<file path="config.mk">
export PLATFORM = asap7
export DESIGN_NAME = fifo_deserializer_flat
export DESIGN_NICKNAME = d
export VERILOG_FILES = /design/src/rtl/fifo_deserializer_if.sv /design/src/rtl/fifo_deserializer.sv /design/src/flat_wrapper.sv
export SDC_FILE = /design/constraint.sdc
export NUM_CORES = 2
export LEC_CHECK = 0
export BUFFER_PORTS_ARGS = -buffer_cell BUFx4_ASAP7_75t_R
export CORE_UTILIZATION = 35
export CORNER = BC
export DETAILED_ROUTE_END_ITERATION = 6
export GPL_ROUTABILITY_DRIVEN = 0
export PLACE_DENSITY = 0.64
export SYNTH_ARGS = -nofsm -noshare
export SYNTH_HDL_FRONTEND = slang
export SYNTH_SLANG_ARGS = --single-unit
</file>
<file path="constraint.sdc">
# times in ps, capacitances in fF
create_clock -name clk_i -period 410 [get_ports clk_i]
set_input_delay 0 -clock clk_i [delete_from_list [all_inputs] [get_ports clk_i]]
set_output_delay 0 -clock clk_i [all_outputs]
set_load 5 [all_outputs]
</file>
<file path="src/rtl/fifo_deserializer_if.sv">
// Handshake bundle for fifo_deserializer: FWFT FIFO pop side plus the
// downstream valid/yumi vector side.
interface fifo_deserializer_if #(
   parameter int LAYER_HEIGHT = 64,
   parameter int WORD_SIZE    = 16
);
   logic [WORD_SIZE-1:0]                   data_i;
   logic                                   empty_i;
   logic                                   ren_o;
   logic [LAYER_HEIGHT-1:0][WORD_SIZE-1:0] data_o;
   logic                                   valid_o;
   logic                                   yumi_i;

   // master is the deserializer itself; slave is the surrounding FIFO/consumer
   modport master (
      input  data_i, empty_i, yumi_i,
      output ren_o, data_o, valid_o
   );

   modport slave (
      output data_i, empty_i, yumi_i,
      input  ren_o, data_o, valid_o
   );
endinterface

</file>
<file path="src/rtl/fifo_deserializer.sv">
// Pops LAYER_HEIGHT words from a first-word-fall-through FIFO and presents them
// as one packed vector on a valid/yumi handshake; word k lands in slot k.
module fifo_deserializer #(
   parameter int LAYER_HEIGHT = 64,
   parameter int WORD_SIZE    = 16
) (
   input  logic                clk_i,
   input  logic                reset_i,
   fifo_deserializer_if.master bus
);
   localparam int              CW   = (LAYER_HEIGHT > 1) ? $clog2(LAYER_HEIGHT) : 1;
   localparam logic [CW-1:0]   LAST = CW'(LAYER_HEIGHT - 1);
   localparam logic [0:0]      FILL = 1'b0;
   localparam logic [0:0]      HOLD = 1'b1;

   logic [0:0]                             state_reg, state_next;
   logic [CW-1:0]                          count_reg, count_next;
   logic [LAYER_HEIGHT-1:0][WORD_SIZE-1:0] data_reg;
   logic                                   pop;

   // Gating with reset keeps the FIFO untouched while the block is being cleared.
   assign pop = (state_reg == FILL) && !bus.empty_i && !reset_i;

   always_comb begin
      state_next = state_reg;
      count_next = count_reg;
      case (state_reg)
         FILL: begin
            if (pop) begin
               if (count_reg == LAST) begin
                  count_next = '0;
                  state_next = HOLD;
               end else begin
                  count_next = count_reg + CW'(1);
               end
            end
         end
         HOLD: begin
            if (bus.yumi_i) begin
               state_next = FILL;
            end
         end
         default: state_next = FILL;
      endcase
   end

   always_ff @(posedge clk_i) begin
      if (reset_i) begin
         state_reg <= FILL;
         count_reg <= '0;
      end else begin
         state_reg <= state_next;
         count_reg <= count_next;
      end
   end

   // One write-enabled register per slot; only the slot under count captures.
   generate
      for (genvar gi = 0; gi < LAYER_HEIGHT; gi++) begin : g_slot
         always_ff @(posedge clk_i) begin
            if (reset_i) begin
               data_reg[gi] <= '0;
            end else if (pop && (count_reg == CW'(gi))) begin
               data_reg[gi] <= bus.data_i;
            end
         end
      end
   endgenerate

   assign bus.ren_o   = pop;
   assign bus.data_o  = data_reg;
   assign bus.valid_o = (state_reg == HOLD);

endmodule

</file>
<file path="src/flat_wrapper.sv">
// flat-port wrapper written by rule: the top's interface ports become plain ports
module fifo_deserializer_flat 
#(
   parameter int LAYER_HEIGHT = 64,
   parameter int WORD_SIZE    = 16
)
  (clk_i, reset_i, bus_data_i, bus_empty_i, bus_yumi_i, bus_ren_o, bus_data_o, bus_valid_o);
  fifo_deserializer_if #(.LAYER_HEIGHT(LAYER_HEIGHT), .WORD_SIZE(WORD_SIZE)) bus_i ();
  input  logic clk_i;
  input  logic reset_i;
  input wire logic [$bits(bus_i.data_i)-1:0] bus_data_i;
  input wire logic [$bits(bus_i.empty_i)-1:0] bus_empty_i;
  input wire logic [$bits(bus_i.yumi_i)-1:0] bus_yumi_i;
  output wire logic [$bits(bus_i.ren_o)-1:0] bus_ren_o;
  output wire logic [$bits(bus_i.data_o)-1:0] bus_data_o;
  output wire logic [$bits(bus_i.valid_o)-1:0] bus_valid_o;
  assign bus_i.data_i = bus_data_i;
  assign bus_i.empty_i = bus_empty_i;
  assign bus_i.yumi_i = bus_yumi_i;
  assign bus_ren_o = bus_i.ren_o;
  assign bus_data_o = bus_i.data_o;
  assign bus_valid_o = bus_i.valid_o;
  fifo_deserializer #(.LAYER_HEIGHT(LAYER_HEIGHT), .WORD_SIZE(WORD_SIZE)) u_core (.clk_i(clk_i), .reset_i(reset_i), .bus(bus_i));
endmodule
</file>
==> reports/metrics.sh <==
NETLIST_TOP_CELLS_AREA='DFFHQNx1 50%, OA211x2 20%, AO21x1 9.7%'
PORT_BUF_INSERTS=1045
YOSYS.AREA.TOP_TYPE='DFFHQNx1'
UNREPAIRED_SETUP_ENDPOINTS_AFTER_GLOBAL_ROUTING='false'
DRTANTENNAVIOLNETS=0
AVGROUTEDWIREPERCELL_UM=3.56
SYNTH_CELL_TYPE_COUNT=26
REG2REG_SETUP_SLACK_PS=65
CELLLEAKAGEPOWER_nW=534
ANTENNA_CELLS=0
PLACEDCELLCOUNT=5747
FINAL_NETS=5513
CELLS_TRAVERSED_ALONG_THE_WORST_TIMING_PATH='AND2x2 > AND3x4 > NAND2x1 > OA211x2'
GRT_USAGE_PCT=12.6
CTS_REPAIR_RESIZE_COUNT=0
SYNTHESIS.INSTANCES=4738
GRT_MAX_DEGREE=146
REQUIRED_PS=482
CRIT_FANOUT=59
NUMBER_OF_SETUP_VIOLATIONS_IN_THE_FINAL_REPORT=0
DRTITER0DRC=1447
WORST_HOLD_PATH.NUM_CELLS=4
VIAS_PER_CELL=8.18
CTS_TREE='done'
SYNTH_LARGEST_TYPE_AREA_FRACTION_PCT=49.5
TIMING.HOLD.WORST.START='bus_data_i[11]'
CTSROOTBUFFERMASTER='BUFx8'
SYNTHESIZED_FLOP_AND_LATCH_TOTAL=1031
BUFFERS_INVERTERS_ON_CRITICAL_PATH=0
WORST_SETUP_HOLD_PATH_CLK_SLEW_PS=15
ROWS=153
HOLDPATHEND='u_core.bus.data_o[443]'
WORST_SLEW_PIN_SLEW_PS=277
CTSHTREEMAXLEVEL=2
RESIDUAL_OVERFLOW_FROM_GLOBAL_ROUTING=0
FIRST_GLOBAL_VIAS=40216
CTS_BUFFER_DEPTH=3
HOLD_WS_PS=7.65
WORSTSKEWPAIRLATENCY_PS=81
REG2REG_DEPTH=4
REGTOREGSTARTPOINT='u_core.bus.valid_o'
AREA_GROWTH_SYN_TO_LAYOUT_PCT=19.2
CTS_BUF_COUNT=54
DIE-AREA_UM2=1910
SYNTHESIS.NETS=4758
CRITICAL-PATH-MAX-STAGE-DELAY_PS=104
CRITICAL_PATH.TOP_DELAY_FAMILY='simple AND/OR/NAND/NOR gates'
TIMING.MAX_CAP.VIOLATIONS=0
CTS.SINK_COUNT=1031
PWR_DENSITY_CELL_nW_PER_UM2=9750
CP-END-KIND='flop'
DETAILED_PLACE_HPWL_UM=13600
FLOORPLAN.INITIALDENSITY_PCT=35.3
NUM_IO_PINS=1046
DIE_X_UM=43.6
SYNTH-SEQ-AREA-SHARE_PCT=49.5
RELSLEWSLACK_PCT=13.3
FLIP_FLOP_COUNT_OF_THE_LARGEST_REGISTER_ALL_COPIES_AND_WORDS_ADDED=1024
WORSTREG2REGEND='u_core.bus.data_o[132]'
FINAL_HOLD_VIOLATION_COUNT=0
FINAL_LAYOUT_SIZE_SUFFIX_GT1_SHARE_PCT=43.5
IR_WORST_VDD_mV=4.74
FIRST_PASS_GRT_WIRE_LENGTH_UM=28700
FINAL_PERIOD_MINUS_WORST_SETUP_SLACK_PS=345
ROUTED_WIRELENGTH_UM=21100
WORST-ENDPOINT-ARRIVAL_PS=417
SYN_AVG_CELL_AREA_UM2=0.128
FILLERINSTANCES=8190
CRITICAL_PATH_CLASS='flop to flop'
FIRST_PASS_ITERS=4
DIE_HEIGHT_UM=43.6
FIN_CRIT_SH_PCT=84.1
VIAS=48437
DOMINANTREGCELLSYNTH='DFFHQNx1'
LAYOUT.CORE_UTILIZATION_PCT=42.1
MAXSLEWVIOLCOUNT=0
CORE_UM2=1720
TIMING.CRITICAL_PATH.FROM_TYPE='flop'
DRC_VIOLATIONS_LEFT=0
ASYNC_RESET_FF_SHARE_PCT=0
TNS_PS=0
STDCELL_COUNT=5920
SYNTH_WARNINGS=1
SYNTH_AREA_UM2=607
CRIT_PATH_TOP_DELAY_CELL='NAND2x1'
HOLDCRITPATHCLASS='primary input to flop'
WORST_CLOCK_SKEW_PS=6.69
CLOCK.FMAX_MHz=2900
STATUS='finished, final reports clean'
[worst min-delay path, cell delays in order]
cell     delay, ps
BUFx2           10
BUFx2           12
BUFx4           27
OA211x2         35
[per-stage QoR]
stage                     power [mW]  setup WS (ps)  area (um2)
after CTS                       7.07            118         724
after floorplan                 4.12            198         607
after detailed placement        4.18            113         693
final                           7.06           65.0         724
after global placement          4.18            118         693
after global routing            7.17           49.3         724
[how the worst max path moves through the flow]
stage	endpoint	start	depth (start not counted)	slack, ps
after global placement	u_core.bus.data_o[402]	u_core.count_reg[0]	5	118
after CTS	u_core.bus.data_o[47]	u_core.count_reg[1]	4	118
after floorplan	u_core.bus.data_o[475]	u_core.count_reg[4]	7	198
final	u_core.bus.data_o[132]	u_core.bus.valid_o	4	65
after detailed placement	u_core.bus.data_o[413]	u_core.count_reg[0]	5	113
after global routing	u_core.bus.data_o[132]	u_core.bus.valid_o	4	49
[kinds of logic after synthesis]
kind of cell / share of synthesized area [%]
compound gates: 29.4
buf+inv: 14.2
flops: 49.5
xor+xnor: 0.0528
simple gates: 6.81
[power by group]
group          switching [mW]  internal, mW  total, mW
logic                   0.206        0.0602      0.266
registers             0.00384          3.79       3.80
clock network            1.42          1.58       3.00
[synth_stat cells, types with 2 or more instances]
library cell	n
INVx1	1031
AO21x1	674
XNOR2x2	2
OA211x2	1024
NAND2x2	3
BUFx2	409
DFFHQNx1	1031
OR4x1	6
NAND2x1	350
OR3x1	3
OR5x1	14
AND2x2	4
BUFx6f	17
AND3x1	9
NOR2x1	7
BUFx12f	6
OR2x2	51
AND4x1	12
BUFx3	69
BUFx4f	10
[repair_timing]
item | 4_1_cts | 5_1_grt
hold buffers | 73 | 0
endpoints found under the setup margin | 0 | 0
hold endpoints to repair | 404 | 0
setup buffers | 0 | 0
[cell usage in the layout (no fill, tap or decap), drive strengths merged, types with 2 or more instances in the layout]
master | netlist | routed
OR4 | 6 | 6
XNOR2 | 2 | 2
OR5 | 14 | 14
AND4 | 13 | 13
CKINVDC | 0 | 4
BUF | 511 | 1301
NAND2 | 353 | 353
DFFHQN | 1031 | 1031
OR2 | 51 | 51
AND3 | 9 | 9
OA211 | 1024 | 1024
AND2 | 4 | 4
OR3 | 4 | 4
NOR2 | 7 | 7
AO21 | 674 | 674
INV | 1032 | 1037
[routing by layer]
layer	wire length, um	vias up	GRT usage (%)
M6	9	0	0
M5	778	14	2.54
M4	3280	707	6.46
M1	-	17043	-
M2	7500	26739	28.5
M7	0	-	0
M3	9530	3934	24.3
[area by class of cell]
type,count,area [um2],share of cell area [%]
clock buffer,91,22.9,3.16
tap,383,11.2,1.54
sequential,1031,301,41.6
inverter,1032,45.2,6.24
clock inverter,9,2.00,0.276
multi-input combinational,2164,221,30.5
timing repair buffer,1210,121,16.7
Power figures use the tool's default switching activity.
